This run uses the IHP SG13G2 PDK with a modified .lib file. The gates' delay, capacitance and power values were changed, so the results differ from those of the original IHP SG13G2. The other PDK files (.lef, .gds, wire RC) are unchanged.

--- src/rtl/adc_packetizer.sv ---
// adc_packetizer: captures parallel ADC sample sets, optionally decimates them,
// buffers them in a small FIFO and emits fixed-length AXI-Stream packets.
// Single-shot or continuous capture; stop takes effect on a packet boundary.
module adc_packetizer #(
  parameter int CHANNELS   = 2,
  parameter int SAMPLE_W   = 16,
  parameter int LEN_W      = 24,
  parameter int DEC_W      = 8,
  parameter int FIFO_DEPTH = 16
) (
  input  logic                         clk,
  input  logic                         resetn,
  input  logic                         start,
  input  logic                         stop,
  input  logic                         mode_cont,
  input  logic [LEN_W-1:0]             pkt_len,
  input  logic [DEC_W-1:0]             decim,
  input  logic                         s_valid,
  input  logic [CHANNELS*SAMPLE_W-1:0] s_data,
  output logic [CHANNELS*SAMPLE_W-1:0] m_axis_tdata,
  output logic                         m_axis_tvalid,
  input  logic                         m_axis_tready,
  output logic                         m_axis_tlast,
  output logic                         busy,
  output logic                         overflow,
  output logic                         done
);

  localparam int DW = CHANNELS * SAMPLE_W;
  localparam int AW = $clog2(FIFO_DEPTH);

  typedef enum logic [1:0] {ST_IDLE, ST_RUN, ST_DRAIN} state_t;

  state_t           r_state;
  state_t           w_state_nxt;

  // Each FIFO entry carries {tlast, sample set}.
  logic [DW:0]      r_mem [FIFO_DEPTH];
  logic [AW:0]      r_wr_ptr;
  logic [AW:0]      r_rd_ptr;

  logic [LEN_W-1:0] r_len;
  logic [LEN_W-1:0] r_beat_cnt;
  logic [DEC_W-1:0] r_decim;
  logic [DEC_W-1:0] r_dec_cnt;
  logic             r_mode_cont;
  logic             r_stop_req;
  logic             r_overflow;
  logic             r_done;

  logic [AW:0]      w_level;
  logic             w_empty;
  logic             w_full;
  logic             w_start_ok;
  logic             w_accept;
  logic             w_wr_en;
  logic             w_rd_en;
  logic             w_last_beat;
  logic             w_stop_now;
  logic             w_end_capture;
  logic [DW:0]      w_head;

  // Pointers carry one extra bit so full and empty are distinguishable.
  // Full is judged before any same-cycle read, so a write into a full FIFO is
  // dropped even if the head retires in that cycle.
  assign w_level       = r_wr_ptr - r_rd_ptr;
  assign w_empty       = (w_level == '0);
  assign w_full        = (w_level == (AW+1)'(FIFO_DEPTH));
  assign w_start_ok    = (r_state == ST_IDLE) && start && (pkt_len != '0);
  assign w_accept      = (r_state == ST_RUN) && s_valid && (r_dec_cnt == '0);
  assign w_wr_en       = w_accept && !w_full;
  assign w_rd_en       = !w_empty && m_axis_tready;
  assign w_last_beat   = (r_beat_cnt == r_len - LEN_W'(1));
  assign w_stop_now    = (r_state == ST_RUN) && r_mode_cont && stop;
  // A stop arriving together with the tlast write ends capture on that packet.
  assign w_end_capture = w_wr_en && w_last_beat && (!r_mode_cont || r_stop_req || stop);

  // Head of FIFO is read straight from storage; zeroed while empty so the
  // stream outputs are quiet after reset.
  assign w_head        = r_mem[r_rd_ptr[AW-1:0]];
  assign m_axis_tvalid = !w_empty;
  assign m_axis_tdata  = w_empty ? '0 : w_head[DW-1:0];
  assign m_axis_tlast  = w_empty ? 1'b0 : w_head[DW];
  assign busy          = (r_state != ST_IDLE);
  assign overflow      = r_overflow;
  assign done          = r_done;

  // Next-state selection for the capture controller.
  always_comb begin
    // NOTE: every combinational output gets a default first so no path leaves
    // it unassigned, which would otherwise infer a latch.
    w_state_nxt = r_state;
    unique case (r_state)
      ST_IDLE:  if (w_start_ok)    w_state_nxt = ST_RUN;
      ST_RUN:   if (w_end_capture) w_state_nxt = ST_DRAIN;
      ST_DRAIN: if (w_empty)       w_state_nxt = ST_IDLE;
      default:                     w_state_nxt = ST_IDLE;
    endcase
  end

  // State register.
  always_ff @(posedge clk or negedge resetn) begin
    // NOTE: sequential state uses non-blocking assignments so every register
    // samples pre-edge values regardless of block evaluation order.
    if (!resetn) r_state <= ST_IDLE;
    else         r_state <= w_state_nxt;
  end

  // Capture parameters, decimation/beat counters, stop request and status flags.
  always_ff @(posedge clk or negedge resetn) begin
    if (!resetn) begin
      r_len       <= '0;
      r_decim     <= '0;
      r_mode_cont <= 1'b0;
      r_beat_cnt  <= '0;
      r_dec_cnt   <= '0;
      r_stop_req  <= 1'b0;
      r_overflow  <= 1'b0;
      r_done      <= 1'b0;
    end else begin
      r_done <= (r_state == ST_DRAIN) && w_empty;
      if (w_start_ok) begin
        r_len       <= pkt_len;
        r_decim     <= decim;
        r_mode_cont <= mode_cont;
        r_beat_cnt  <= '0;
        r_dec_cnt   <= '0;
        r_stop_req  <= 1'b0;
        r_overflow  <= 1'b0;
      end else if (r_state == ST_RUN) begin
        if (s_valid)
          r_dec_cnt <= (r_dec_cnt == r_decim) ? '0 : r_dec_cnt + DEC_W'(1);
        if (w_stop_now)
          r_stop_req <= 1'b1;
        // A dropped sample leaves the beat count alone so packets keep their length.
        if (w_accept && w_full)
          r_overflow <= 1'b1;
        if (w_wr_en)
          r_beat_cnt <= w_last_beat ? '0 : r_beat_cnt + LEN_W'(1);
      end
    end
  end

  // FIFO pointers; reset discards any buffered beats.
  always_ff @(posedge clk or negedge resetn) begin
    if (!resetn) begin
      r_wr_ptr <= '0;
      r_rd_ptr <= '0;
    end else begin
      if (w_wr_en) r_wr_ptr <= r_wr_ptr + (AW+1)'(1);
      if (w_rd_en) r_rd_ptr <= r_rd_ptr + (AW+1)'(1);
    end
  end

  // FIFO storage write.
  always_ff @(posedge clk) begin
    // NOTE: storage is not reset; the pointers alone define valid content,
    // which keeps the array as plain RAM.
    if (w_wr_en) r_mem[r_wr_ptr[AW-1:0]] <= {w_last_beat, s_data};
  end

endmodule

--- config.mk ---
export PLATFORM = ihp-sg13g2
export DESIGN_NAME = adc_packetizer
export DESIGN_NICKNAME = d
export VERILOG_FILES = /design/src/rtl/adc_packetizer.sv
export SDC_FILE = /design/constraint.sdc
export NUM_CORES = 1
export LEC_CHECK = 0
export ABC_AREA = 1
export ABC_CLOCK_PERIOD_IN_PS = 2300
export BUFFER_PORTS_ARGS = -buffer_cell sg13g2_buf_2
export CORE_MARGIN = 20
export CORE_UTILIZATION = 50
export DETAILED_ROUTE_END_ITERATION = 8
export LIB_FILES = /design/modified/sg13g2_stdcell_typ_1p20V_25C.lib
export PLACE_DENSITY = 0.66
export SETUP_SLACK_MARGIN = 0.05
export SLEW_MARGIN = 15
export SYNTH_ARGS = -nofsm -noshare
export SYNTH_HDL_FRONTEND = slang
export SYNTH_SLANG_ARGS = --single-unit
--- constraint.sdc ---
create_clock -name clk -period 2.3 [get_ports clk]
set_input_delay 0.345 -clock clk [delete_from_list [all_inputs] [get_ports clk]]
set_output_delay 0.345 -clock clk [all_outputs]
set_load 0.02 [all_outputs]
--- ihp-sg13g2_excerpts/config.mk ---
# Some lines of ihp-sg13g2/config.mk
# The design's config.mk overrides what is set with ?=.
export DONT_USE_CELLS += \
sg13g2_lgcp_1 \
sg13g2_sighold \
sg13g2_slgcp_1 \
sg13g2_dfrbp_2
export IO_PLACER_V ?= Metal2
export IO_PLACER_H ?= Metal3
export MIN_ROUTING_LAYER    ?= Metal2
export MAX_ROUTING_LAYER    ?= Metal5
--- ihp-sg13g2_excerpts/tech.lef ---
# Some lines of ihp-sg13g2/lef/sg13g2_tech.lef
LAYER Metal1
  TYPE ROUTING ;
  DIRECTION HORIZONTAL ;
  PITCH 0.42 ;
  WIDTH 0.16 ;
END Metal1
LAYER Metal2
  TYPE ROUTING ;
  DIRECTION VERTICAL ;
  PITCH 0.48 ;
  WIDTH 0.20 ;
END Metal2
LAYER Metal3
  TYPE ROUTING ;
  DIRECTION HORIZONTAL ;
  PITCH 0.42 ;
  WIDTH 0.20 ;
END Metal3
LAYER Metal4
  TYPE ROUTING ;
  DIRECTION VERTICAL ;
  PITCH 0.48 ;
  WIDTH 0.20 ;
END Metal4
LAYER Metal5
  TYPE ROUTING ;
  DIRECTION HORIZONTAL ;
  PITCH 0.42 ;
  WIDTH 0.20 ;
END Metal5
# Some lines of ihp-sg13g2/lef/sg13g2_stdcell.lef
SITE CoreSite
  CLASS CORE ;
  SIZE 0.48 BY 3.78 ;
END CoreSite
--- ihp-sg13g2_excerpts/setRC.tcl ---
# Some lines of ihp-sg13g2/setRC.tcl
# kohm/um and pF/um, for estimates until the routed wires are extracted.
set_layer_rc -layer Metal2 -resistance 2.53519E-03 -capacitance 1.69121E-04
set_layer_rc -layer Metal3 -resistance 1.54329E-03 -capacitance 1.82832E-04
set_layer_rc -layer Metal4 -resistance 6.31424E-04 -capacitance 1.66454E-04
set_layer_rc -layer Metal5 -resistance 6.84051E-04 -capacitance 8.57431E-05
set_wire_rc -signal -resistance 2.07259E-03 -capacitance 1.73072E-04
set_wire_rc -clock -resistance 2.48603E-03 -capacitance 1.44812E-04
--- ihp-sg13g2_excerpts/modified/cells.lib ---
/* Modified .lib (not the original IHP SG13G2 values) */
/* An excerpt, not the whole library; the values are the modified ones that the flow read. It holds,
   for a selection of cell families, the type with the most total area after synthesis of run 1. It
   also covers part of the worst setup path after synthesis of run 1. Delay tables are given for
   some arcs of that path, cut to the rows and columns near its slews and loads. Where several
   tables fit an arc's edges, the slowest sets its delay; tables that set no delay on this path are
   left out. Further tables are examples, with their first few index points only. Everything else is
   left out. */
/* /design/modified/sg13g2_stdcell_typ_1p20V_25C.lib (modified) */
library (sg13g2_stdcell_typ_1p20V_25C) {
  delay_model : table_lookup;
  capacitive_load_unit (1,pf);
  leakage_power_unit : "1pW";
  time_unit : "1ns";
  voltage_unit : "1V";
  input_threshold_pct_fall : 50;
  input_threshold_pct_rise : 50;
  nom_voltage : 1.2;
  output_threshold_pct_fall : 50;
  output_threshold_pct_rise : 50;
  slew_lower_threshold_pct_fall : 20;
  slew_lower_threshold_pct_rise : 20;
  slew_upper_threshold_pct_fall : 80;
  slew_upper_threshold_pct_rise : 80;
  power_lut_template (POWER_7x7ds1) {
    variable_1 : input_transition_time;
    variable_2 : total_output_net_capacitance;
  }
  lu_table_template (TIMING_DELAY_7x7ds1) {
    variable_1 : input_net_transition;
    variable_2 : total_output_net_capacitance;
  }
  power_lut_template (passive_POWER_7x1ds1) {
    variable_1 : input_transition_time;
  }
  cell (sg13g2_a21oi_1) {
    area : 9.072;
    cell_leakage_power : 74.41;
    pin (Y) {
      direction : "output";
      function : "!((A1*A2)+B1)";
      timing () {
        related_pin : "A1";
        timing_sense : negative_unate;
        timing_type : combinational;
        cell_rise (TIMING_DELAY_7x7ds1) {
          index_1 ("0.0186, 0.0966");
          index_2 ("0.001, 0.0234");
          values ( \
            "0.03659, 0.139388", \
            "0.0566653, 0.164706" \
          );
        }
      }
      internal_power () {
        related_pin : "B1";
        rise_power (POWER_7x7ds1) {
          index_1 ("0.0186, 0.0966, 0.174");
          index_2 ("0.001, 0.0234, 0.039");
          values ( \
            "0.00132287, 0.00158681, 0.00156246", \
            "0.0012878, 0.00144001, 0.00146834", \
            "0.00137864, 0.00139485, 0.00142995" \
          );
        }
      }
    }
    pin (A1) {
      direction : "input";
      capacitance : 0.00241114;
    }
    pin (A2) {
      direction : "input";
      capacitance : 0.00243959;
    }
    pin (B1) {
      direction : "input";
      capacitance : 0.00230263;
    }
  }
  cell (sg13g2_and3_1) {
    area : 12.7008;
    cell_leakage_power : 137.862;
    pin (X) {
      direction : "output";
      function : "(A*B*C)";
      timing () {
        related_pin : "A";
        timing_sense : positive_unate;
        timing_type : combinational;
        cell_rise (TIMING_DELAY_7x7ds1) {
          index_1 ("0.0186, 0.0966");
          index_2 ("0.001, 0.0234, 0.039");
          values ( \
            "0.0800114, 0.147302, 0.186429", \
            "0.108313, 0.176058, 0.215441" \
          );
        }
      }
    }
    pin (A) {
      direction : "input";
      capacitance : 0.001775;
    }
    pin (B) {
      direction : "input";
      capacitance : 0.00176009;
    }
    pin (C) {
      direction : "input";
      capacitance : 0.00176574;
    }
  }
  cell (sg13g2_buf_1) {
    area : 7.2576;
    cell_leakage_power : 72.8092;
    pin (X) {
      direction : "output";
      function : "A";
      timing () {
        related_pin : "A";
        timing_sense : positive_unate;
        timing_type : combinational;
        cell_rise (TIMING_DELAY_7x7ds1) {
          index_1 ("0.0186, 0.0966");
          index_2 ("0.001, 0.0234");
          values ( \
            "0.0342936, 0.0795673", \
            "0.0572523, 0.102967" \
          );
        }
      }
    }
    pin (A) {
      direction : "input";
      capacitance : 0.00210495;
    }
  }
  cell (sg13g2_dfrbpq_1) {
    area : 48.9888;
    cell_leakage_power : 398.202;
    pin (Q) {
      direction : "output";
      function : "IQ";
      timing () {
        related_pin : "CLK";
        timing_sense : non_unate;
        timing_type : rising_edge;
        cell_rise (TIMING_DELAY_7x7ds1) {
          index_1 ("0.0186, 0.0966, 0.174");
          index_2 ("0.001, 0.0234, 0.039");
          values ( \
            "0.110982, 0.157305, 0.188059", \
            "0.137657, 0.184388, 0.215225", \
            "0.155882, 0.202527, 0.233356" \
          );
        }
      }
    }
    pin (CLK) {
      direction : "input";
      capacitance : 0.0025758;
      internal_power () {
        rise_power (passive_POWER_7x1ds1) {
          index_1 ("0.0186, 0.0966");
          values ( \
            "0.00806416, 0.00778216" \
          );
        }
      }
    }
    pin (D) {
      direction : "input";
      capacitance : 0.00132025;
    }
    pin (RESET_B) {
      direction : "input";
      capacitance : 0.00473059;
    }
    ff (IQ,IQN) {
      clear : "RESET_B'";
      clocked_on : "CLK";
      next_state : "D";
    }
  }
  cell (sg13g2_inv_1) {
    area : 5.4432;
    cell_leakage_power : 39.692;
    pin (Y) {
      direction : "output";
      function : "!(A)";
      timing () {
        related_pin : "A";
        timing_sense : negative_unate;
        timing_type : combinational;
        cell_fall (TIMING_DELAY_7x7ds1) {
          index_1 ("0.0186, 0.0966");
          index_2 ("0.001, 0.0234");
          values ( \
            "0.0171001, 0.0620475", \
            "0.0341284, 0.101351" \
          );
        }
      }
    }
    pin (A) {
      direction : "input";
      capacitance : 0.00249468;
    }
  }
  cell (sg13g2_mux2_1) {
    area : 18.144;
    cell_leakage_power : 229.095;
    pin (X) {
      direction : "output";
      function : "(!S*A0)+(S*A1)";
      timing () {
        related_pin : "A0";
        timing_sense : positive_unate;
        timing_type : combinational;
        cell_rise (TIMING_DELAY_7x7ds1) {
          index_1 ("0.0186, 0.0966");
          index_2 ("0.001, 0.0234, 0.039");
          values ( \
            "0.080873, 0.153164, 0.198604", \
            "0.117227, 0.189858, 0.235397" \
          );
        }
      }
    }
    pin (A0) {
      direction : "input";
      capacitance : 0.00278055;
    }
    pin (A1) {
      direction : "input";
      capacitance : 0.00288461;
    }
    pin (S) {
      direction : "input";
      capacitance : 0.00505031;
    }
  }
  cell (sg13g2_nand2_1) {
    area : 7.2576;
    cell_leakage_power : 49.5598;
    pin (Y) {
      direction : "output";
      function : "!(A*B)";
    }
    pin (A) {
      direction : "input";
      capacitance : 0.00210673;
    }
    pin (B) {
      direction : "input";
      capacitance : 0.00217403;
    }
  }
  cell (sg13g2_nand2_2) {
    area : 10.8864;
    pin (Y) {
      direction : "output";
      function : "!(A*B)";
      timing () {
        related_pin : "A";
        timing_sense : negative_unate;
        timing_type : combinational;
        cell_fall (TIMING_DELAY_7x7ds1) {
          index_1 ("0.0186, 0.0966, 0.174");
          index_2 ("0.001, 0.0468");
          values ( \
            "0.0316453, 0.146475", \
            "0.0554772, 0.193669", \
            "0.0689237, 0.234661" \
          );
        }
      }
    }
    pin (A) {
      direction : "input";
      capacitance : 0.00408188;
    }
    pin (B) {
      direction : "input";
      capacitance : 0.00417058;
    }
  }
  cell (sg13g2_nor2_1) {
    area : 7.2576;
    cell_leakage_power : 49.7541;
    pin (Y) {
      direction : "output";
      function : "!(A+B)";
      timing () {
        related_pin : "A";
        timing_sense : negative_unate;
        timing_type : combinational;
        cell_rise (TIMING_DELAY_7x7ds1) {
          index_1 ("0.0186, 0.0966");
          index_2 ("0.001, 0.0234");
          values ( \
            "0.029783, 0.122771", \
            "0.0465835, 0.144868" \
          );
        }
      }
      timing () {
        related_pin : "B";
        timing_sense : negative_unate;
        timing_type : combinational;
        cell_rise (TIMING_DELAY_7x7ds1) {
          index_1 ("0.0186, 0.0966");
          index_2 ("0.001, 0.0234");
          values ( \
            "0.025165, 0.119198", \
            "0.041406, 0.144263" \
          );
        }
      }
      internal_power () {
        related_pin : "B";
        rise_power (POWER_7x7ds1) {
          index_1 ("0.0186, 0.0966");
          index_2 ("0.001, 0.0234, 0.039");
          values ( \
            "0.0015888, 0.00188597, 0.00188775", \
            "0.00152947, 0.00170581, 0.00173107" \
          );
        }
      }
    }
    pin (A) {
      direction : "input";
      capacitance : 0.00288865;
    }
    pin (B) {
      direction : "input";
      capacitance : 0.00277311;
    }
  }
  cell (sg13g2_nor2_2) {
    area : 10.8864;
    pin (Y) {
      direction : "output";
      function : "!(A+B)";
      timing () {
        related_pin : "B";
        timing_sense : negative_unate;
        timing_type : combinational;
        cell_rise (TIMING_DELAY_7x7ds1) {
          index_1 ("0.0186, 0.0966");
          index_2 ("0.001, 0.0234, 0.039");
          values ( \
            "0.0220532, 0.0705152, 0.102932", \
            "0.0366253, 0.0946018, 0.127747" \
          );
        }
      }
    }
    pin (A) {
      direction : "input";
      capacitance : 0.00551315;
    }
    pin (B) {
      direction : "input";
      capacitance : 0.0053241;
    }
  }
  cell (sg13g2_o21ai_1) {
    area : 9.072;
    cell_leakage_power : 120.308;
    pin (Y) {
      direction : "output";
      function : "!((A1+A2)*B1)";
      timing () {
        related_pin : "A1";
        timing_sense : negative_unate;
        timing_type : combinational;
        cell_rise (TIMING_DELAY_7x7ds1) {
          index_1 ("0.0186, 0.0966, 0.174");
          index_2 ("0.001, 0.0234");
          values ( \
            "0.0735256, 0.24599", \
            "0.104883, 0.281635", \
            "0.125272, 0.312142" \
          );
        }
      }
    }
    pin (A1) {
      direction : "input";
      capacitance : 0.00316926;
    }
    pin (A2) {
      direction : "input";
      capacitance : 0.00314016;
    }
    pin (B1) {
      direction : "input";
      capacitance : 0.00301705;
    }
  }
  cell (sg13g2_or3_1) {
    area : 12.7008;
    cell_leakage_power : 67.0577;
    pin (X) {
      direction : "output";
      function : "(A+B+C)";
      timing () {
        related_pin : "A";
        timing_sense : positive_unate;
        timing_type : combinational;
        cell_rise (TIMING_DELAY_7x7ds1) {
          index_1 ("0.0186, 0.0966");
          index_2 ("0.001, 0.0234");
          values ( \
            "0.0742399, 0.152027", \
            "0.121258, 0.199499" \
          );
        }
      }
    }
    pin (A) {
      direction : "input";
      capacitance : 0.0022051;
    }
    pin (B) {
      direction : "input";
      capacitance : 0.00214849;
    }
    pin (C) {
      direction : "input";
      capacitance : 0.00204262;
    }
  }
  cell (sg13g2_tiehi) {
    area : 7.2576;
    cell_leakage_power : 48.7755;
    pin (L_HI) {
      direction : "output";
      function : "1";
    }
  }
  cell (sg13g2_xnor2_1) {
    area : 14.5152;
    cell_leakage_power : 165.552;
    pin (Y) {
      direction : "output";
      function : "!(A^B)";
      timing () {
        related_pin : "B";
        timing_sense : positive_unate;
        timing_type : combinational;
        when : "A";
        cell_rise (TIMING_DELAY_7x7ds1) {
          index_1 ("0.0966, 0.174");
          index_2 ("0.001, 0.0234");
          values ( \
            "0.113374, 0.190588", \
            "0.137497, 0.215722" \
          );
        }
      }
    }
    pin (A) {
      direction : "input";
      capacitance : 0.00477852;
    }
    pin (B) {
      direction : "input";
      capacitance : 0.00432506;
    }
  }
}
(results with the modified .lib)
Cells and area after synthesis of run 1, for the excerpt's cell types
- instances and area (cell type ; number ; area of all instances (um^2)):
    dfrbpq_1 ; 608 ; 29785.2
    a21oi_1 ; 656 ; 5951.2
    nor2_1 ; 677 ; 4913.4
    inv_1 ; 795 ; 4327.3
    buf_1 ; 328 ; 2380.5
    nand2_1 ; 62 ; 450.0
    xnor2_1 ; 31 ; 450.0
    nor2_2 ; 26 ; 283.0
    or3_1 ; 21 ; 266.7
    nand2_2 ; 15 ; 163.3
    o21ai_1 ; 16 ; 145.2
    mux2_1 ; 7 ; 127.0
    and3_1 ; 1 ; 12.7
    tiehi ; 1 ; 7.3
    types not in the excerpt (20) ; 843 ; 8497.9
    all cells ; 4087 ; 57760.6

Cell delays on the worst setup path before layout of run 1
Ideal clock, no wire load.
- kind: register to register
- clock arrival at the launching flip-flop: 0.0000 ns
- arcs (cell type ; timing arc ; edges ; input slew (ns) ; load capacitance (pF) ; arc delay (ns) ; output arrival (ns)):
    dfrbpq_1 ; CLK->Q ; rise->rise ; 0.0000 ; 0.0153 ; 0.1341 ; 0.1341
    inv_2 ; A->Y ; rise->fall ; 0.0512 ; 0.0106 ; 0.0329 ; 0.1671
    nor2_1 ; A->Y ; fall->rise ; 0.0239 ; 0.0065 ; 0.0538 ; 0.2208
    nand2_1 ; A->Y ; rise->fall ; 0.0520 ; 0.0070 ; 0.0767 ; 0.2975
    nor2_1 ; B->Y ; fall->rise ; 0.0650 ; 0.0085 ; 0.0680 ; 0.3655
    nand2_2 ; A->Y ; rise->fall ; 0.0671 ; 0.0095 ; 0.0705 ; 0.4360
    nor2_2 ; B->Y ; fall->rise ; 0.0555 ; 0.0065 ; 0.0419 ; 0.4779
    nand2_1 ; A->Y ; rise->fall ; 0.0363 ; 0.0095 ; 0.0827 ; 0.5606
    nor2_2 ; B->Y ; fall->rise ; 0.0770 ; 0.0085 ; 0.0516 ; 0.6122
    nand2_2 ; A->Y ; rise->fall ; 0.0444 ; 0.0119 ; 0.0686 ; 0.6808
    nor3_2 ; C->Y ; fall->rise ; 0.0586 ; 0.0106 ; 0.0726 ; 0.7534
    nand2_2 ; A->Y ; rise->fall ; 0.0759 ; 0.0070 ; 0.0665 ; 0.8199
    [... 2 more ...] ; - ; - ; - ; - ; - ; -
    nor2_1 ; B->Y ; fall->rise ; 0.0475 ; 0.0085 ; 0.0637 ; 1.0107
    nand2_2 ; A->Y ; rise->fall ; 0.0652 ; 0.0070 ; 0.0628 ; 1.0735
    nor2_1 ; B->Y ; fall->rise ; 0.0474 ; 0.0085 ; 0.0637 ; 1.1372
    nand2_2 ; A->Y ; rise->fall ; 0.0652 ; 0.0095 ; 0.0698 ; 1.2070
    nor2_2 ; B->Y ; fall->rise ; 0.0551 ; 0.0065 ; 0.0418 ; 1.2488
    nand2_1 ; A->Y ; rise->fall ; 0.0362 ; 0.0097 ; 0.0837 ; 1.3325
    nor3_1 ; C->Y ; fall->rise ; 0.0782 ; 0.0089 ; 0.1035 ; 1.4360
    xnor2_1 ; B->Y ; rise->rise ; 0.1097 ; 0.0025 ; 0.1228 ; 1.5588
    inv_1 ; A->Y ; rise->fall ; 0.0751 ; 0.0055 ; 0.0416 ; 1.6004
    nor3_2 ; B->Y ; fall->rise ; 0.0291 ; 0.0055 ; 0.0625 ; 1.6629
    nor2_2 ; B->Y ; rise->fall ; 0.0518 ; 0.0024 ; 0.0214 ; 1.6843
    inv_1 ; A->Y ; fall->rise ; 0.0152 ; 0.0013 ; 0.0177 ; 1.7020
- arrival: 1.7020 ns
- required time: 2.2199 ns
- path slack: 0.5179 ns

(results with the modified .lib)
==> results of run 1 <==
==> sequential cells by signal, summed over array words and instances, names as in the netlist <==
register / cells
done: 1
overflow: 1
r_beat_cnt: 24
r_dec_cnt: 8
r_decim: 8
r_len: 24
r_mem: 528
r_mode_cont: 1
r_rd_ptr: 5
r_state: 2
r_stop_req: 1
r_wr_ptr: 5
==> cells by family (layout without fill, tap and decap cells) <==
group / count (synthesis) / in the layout / share of synthesized area (%)
mux: 7 / 7 / 0.2199
compound gates: 795 / 795 / 13.21
other cells: 1 / 528 / 0.01256
simple gates: 1510 / 1510 / 22.21
buf+inv: 1133 / 1434 / 11.95
flops: 608 / 608 / 51.57
xor+xnor: 33 / 33 / 0.8293
==> critical path, stage by stage, from the launching register on <==
cell and delay, ps:
dfrbpq_1 120, inv_1 110, buf_2 130, nor2_1 140
buf_2 130, buf_1 150, buf_1 150, buf_1 150
a221oi_1 90, a22oi_1 70, a21oi_1 130, nor2_1 70
buf_2 70
==> routing by layer <==
layer,GRT usage [%],part of all wire (%)
Metal5,0,0.070
Metal4,0.08464,2.3
Metal3,18.36,47
Metal2,25.02,51
==> report_power, final <==
group	switching, mW	internal (mW)
clock network	3.03	5.28
logic	5.82	2.59
registers	0.743	12.7
==> path summary, 6_finish.rpt <==
check                                  from                to  depth (start not counted)
worst max-delay path            r_rd_ptr[1]  m_axis_tdata[17]                         12
min in group asynchronous            resetn         r_len[16]                          1
max in group asynchronous            resetn       r_wr_ptr[0]                          4
worst min-delay path             r_state[0]              done                          1
worst min register to register   r_state[0]              done                          1
worst max register to register     r_len[1]      r_mem[3][32]                         25
==> final cells by class <==
cell class,count,area [µm²]
Clock buffer,97,4400
Timing Repair Buffer,540,4371
Fill cell,6299,46330
Sequential cell,608,29790
Inverter,797,4353
Multi-Input combinational cell,2345,21100
Tie cell,528,3832
==> through the flow <==
step	instance area, µm²	power, mW	hold slack [ps]	setup WS [ps]
floorplan	61590	18.63	176.4	517.9
global placement	63310	21.72	194.9	207.8
detailed placement	63310	21.87	198.2	123.2
CTS	67710	30.29	195.0	98.83
global route	67840	32.02	194.6	22.28
finish	67840	30.20	196.8	236.0
==> synth_stat cells <==
cell type | n | area share (%)
or3_1 | 21 | 0.46
inv_1 | 795 | 7.5
buf_16 | 1 | 0.079
buf_2 | 1 | 0.016
nor2_1 | 677 | 8.5
a22oi_1 | 69 | 1.3
a21oi_1 | 656 | 10
dfrbpq_1 | 608 | 52
and3_1 | 1 | 0.022
buf_4 | 3 | 0.075
a221oi_1 | 44 | 1.1
tiehi | 1 | 0.013
mux2_1 | 7 | 0.22
nand2_1 | 62 | 0.78
o21ai_1 | 16 | 0.25
or2_1 | 1 | 0.016
xnor2_1 | 31 | 0.78
nand2b_1 | 2 | 0.031
nor2b_1 | 429 | 6.7
buf_1 | 328 | 4.1
nand3b_1 | 1 | 0.022
nor2_2 | 26 | 0.49
xor2_1 | 2 | 0.050
nand2_2 | 15 | 0.28
nor3_1 | 190 | 3.0
buf_8 | 3 | 0.12
nor3_2 | 23 | 0.65
inv_8 | 1 | 0.031
nor4_2 | 5 | 0.19
nor4_1 | 40 | 0.75
nand4_1 | 7 | 0.13
nand3_1 | 10 | 0.16
inv_2 | 1 | 0.013
a21oi_2 | 10 | 0.25
==> timing repair <==
| action | CTS | global route |
|---|---|---|
| setup buffers | 0 | 11 |
| resized for setup | 0 | 8 |
| endpoints found under the setup margin | 0 | 68 |
| hold buffers | 0 | 0 |
==> results.yml, run 1 <==
placement:
  dp.cells: 4807
  place_congestion: 0.4921
  io_buffers: 107
  dp.final_hpwl_um: 90390
grt:
  grt_max_degree: 17
  grt_pass1_vias: 26740
  grt_first_pass_wirelength_um: 182900
  overflow: 0
  antenna_found_initial: 1
  grtUsageTotal_pct: 10.72
routing:
  drcViolationCount: 0
  num_vias: 26530
  metal2Wirelength_um: 60840
  drtAntennaViolNets: 0
  firstDrtPassIters: 5
  route.metal4.wl_um: 2710
  dr.first_iter.drc_count: 1143
  dr_wl_metal3_um: 55370
  avgRoutedWirePerCell_um: 24.21
  wirelength_um: 119000
  avgViaCountPerCell: 5.397
setup_path:
  r2r_setup_slack_ps: 250
  arrival_ps: 1720
  end_kind: "output port"
  crit_type: "reg2out"
  start_kind: "flop"
  worst-path-max-fanout: 8
  cp.required_ps: 1960
floorplan:
  die_y_um: 379.9
  die_width_um: 379.9
  die_area_mm2: 0.1443
  ios: 108
  rows: 89
  fp.coreArea_mm2: 0.1142
  start_util_pct: 50.60
  tapCellCount: 0
synth:
  seq_area_frac_synth_pct: 51.57
  synth_cell_types: 34
  ys_seq_elements: 608
  avgSynthCellArea_um2: 14.13
  synthesis.area_mm2: 0.05776
  syn_inst: 4087
  synth_warnings: 1
cts:
  clockBufferDepth: 3
  cts_tree: "built"
  cts-root-buf: "buf_16"
  clock_sinks: 608
  numCtsBuffers: 93
  clk_latency_ps: 220
  clk_pin_slew_worst_paths_ps: 20
  cts_htree_levels: 4
power_and_ir_drop:
  peakVddDrop_v: 0.02850
  p_leak_nw: 2566
  powerDensity_mw_per_mm2: 445.1
status:
  status: "finished with violations"
  failed_checks: "fanout limit"
cells_and_area:
  post-route-util_pct: 59.42
  drive_gt1_share_pct: 7.080
  final_cells: 4915
  layout_common_cells: "795 x inv_1, 674 x nor2_1, 656 x a21oi_1"
  layout_commonest_cell: "inv_1"
  area_growth_pct: 17.45
  n_antenna_cell: 0
  final_nets: 4984
timing:
  period_share_pct: 89.74
  slew_headroom_pct: 77.48
  worstMarginPinSlew_ps: 564.6
  hold_viol_final: 0
  fin_worst_skew_ps: 5.737
  fmax_mhz: 484.5
  slew_violations: 0
  finalSetupViolations: 0
  finalCriticalPeriod_ps: 2064
  fin_setup_tns_ps: 0
  drv_fanout: 1
  rsz0062_at_grt: "yes"
min_path:
  hold_path_class: "reg2reg"
flow_run:
  cap_violations: 0
(Power assumes the default switching activity.)
==> run 2, diff against run 1 <==
--- a/config.mk
+++ b/config.mk
@@ -13,6 +13,7 @@
 export DETAILED_ROUTE_END_ITERATION = 8
 export LIB_FILES = /design/modified/sg13g2_stdcell_typ_1p20V_25C.lib
 export PLACE_DENSITY = 0.66
+export REMOVE_ABC_BUFFERS = 1
 export SETUP_SLACK_MARGIN = 0.05
 export SLEW_MARGIN = 15
 export SYNTH_ARGS = -nofsm -noshare
(results with the modified .lib)
==> results.yml, run 2 (same netlist as run 1, synthesis figures left out) <==
floorplan:
  die_width_um: 379.9
  start_util_pct: 50.60
  die_area_mm2: 0.1443
  tapCellCount: 0
  rows: 89
  die_y_um: 379.9
  fp.coreArea_mm2: 0.1142
  ios: 108
grt:
  antenna_found_initial: 0
  grtUsageTotal_pct: 10.29
  overflow: 0
  grt_max_degree: 17
  grt_pass1_vias: 26630
  grt_first_pass_wirelength_um: 177600
placement:
  placed_area_mm2: 0.06329
  dp.final_hpwl_um: 85270
  dp.cells: 4807
  place_congestion: 0.4746
  io_buffers: 107
timing:
  finalSetupViolations: 0
  slew_violations: 0
  period_share_pct: 87.95
  fmax_mhz: 494.3
  fin_worst_skew_ps: 4.895
  hold_viol_final: 0
  fin_setup_tns_ps: 0
  rsz0062_at_grt: "yes"
  worstMarginPinSlew_ps: 458.5
  drv_fanout: 1
  slew_headroom_pct: 81.72
  finalCriticalPeriod_ps: 2023
cells_and_area:
  area_growth_pct: 17.36
  fill_cells: 6296
  drive_gt1_share_pct: 6.839
  layout_commonest_cell: "inv_1"
  post-route-util_pct: 59.38
  layout_common_cells: "795 x inv_1, 675 x nor2_1, 656 x a21oi_1"
  n_antenna_cell: 0
  design_area_mm2: 0.06779
  final_cells: 4913
  final_nets: 4982
  largest_register_ffs: 528
cts:
  numCtsBuffers: 93
  cts_htree_levels: 4
  clock_sinks: 608
  clk_latency_ps: 220
  cts-root-buf: "buf_16"
  clockBufferDepth: 3
  clk_pin_slew_worst_paths_ps: 20
  cts_tree: "built"
routing:
  drcViolationCount: 0
  dr.first_iter.drc_count: 1171
  avgRoutedWirePerCell_um: 23.05
  num_vias: 26230
  wirelength_um: 113200
  firstDrtPassIters: 5
  drtAntennaViolNets: 0
  avgViaCountPerCell: 5.339
min_path:
  hold_path_class: "reg2reg"
  hp-start: "r_state[0]"
power_and_ir_drop:
  finalPower_mw: 30.04
  p_leak_nw: 2569
  peakVddDrop_v: 0.008862
  powerDensity_mw_per_mm2: 443.2
setup_path:
  cp_slowest_cell: "dfrbpq_1"
  cp.required_ps: 2440
  ff2ff_path_depth: 24
  r2r_setup_slack_ps: 280
  path_common_cell: "nand2_2"
  path_cells: "nor2_2, nand2_2, nor4_2, nand2_2, nor4_2, nand2_2, nor4_2, nand2_2, nor4_2, nand2_2, buf_1, inv_1, nor3_1, nor2_1, nand2_1, nor3_1, nand2_2, nor2_2, buf_8, buf_2, buf_8, nor3_2, nor2_2, inv_1"
  crit_start: "r_len[1]"
  arrival_ps: 2160
  crit_type: "reg2reg"
  reg2reg_from: "r_len[1]"
  start_kind: "flop"
  worst-path-max-fanout: 8
  r2r-end: "r_beat_cnt[12]"
  critical_path.endpoint: "r_beat_cnt[12]"
  end_kind: "flop"
  critPathMaxStageDelay_ps: 140
flow_run:
  cap_violations: 0
status:
  failed_checks: "fanout limit"
  status: "finished with violations"
==> run 2: changes by cell type in the layout (fill, tap and decap cells not counted) <==
| cell | change |
|---|---|
| buf_1 | +8 |
| buf_2 | -7 |
| buf_4 | -4 |
| buf_8 | +1 |
| nor2_1 | +1 |
| nor2_2 | -1 |
| nor3_1 | +1 |
| nor3_2 | -1 |
==> run 2: metrics by stage <==
stage | hold WS [ps] | setup slack [ps]
2_1_floorplan | 176.4 | -2606
3_3_place_gp | 192.5 | 173.5
3_5_place_dp | 188.6 | 75.39
4_1_cts | 187.2 | 63.92
5_1_grt | 193.9 | 37.64
6_report | 189.7 | 277.0
==> run 2: final cells by class <==
class                   instances  area (µm²)  area share (%)
flip-flops and latches        608       29790           43.94
multi-input cells            2345       21090           31.11
clock buffers                  97        4400           6.490
inverters                     797        4353           6.421
repair buffers                538        4331           6.389
tie cells                     528        3832           5.653
==> run 2: where the power goes <==
part	total, mW	switching (mW)	internal [mW]
Clock	8.32	3.04	5.28
Combinational	8.27	5.67	2.60
Sequential	13.5	0.740	12.7
==> run 2: how the worst min path moves through the flow <==
stage,end,cells past startpoint,slack (ps)
2_1_floorplan,done,1,180
3_3_place_gp,done,1,190
3_5_place_dp,done,1,190
4_1_cts,r_decim[0],3,190
5_1_grt,r_decim[1],3,190
6_report,done,1,190
==> run 2: what timing repair did <==
| action | 4_1_cts | 5_1_grt |
|---|---|---|
| endpoints found under the hold margin | 0 | 0 |
| setup buffers | 0 | 9 |
| setup endpoints to repair | 0 | 49 |
| resized for setup | 0 | 6 |
| hold buffers | 0 | 0 |
==> run 2: worst max-delay path, delay by kind of cell (launching register included) <==
kind | cells | cell delay, ps
DFF | 1 | 140
buffers and inverters | 6 | 300
and+or+nand+nor | 18 | 1460
==> run 2: layer usage <==
layer   wire [µm]  global-route usage (%)  vias to the layer above  share of wire [%]
Metal1          -                       -                    14280                  -
Metal2      58190                   24.13                    11620                 51
Metal3      53060                   17.60                      332                 47
Metal4       1980                       0                        0                1.7
Metal5          0                       0                        -                  0
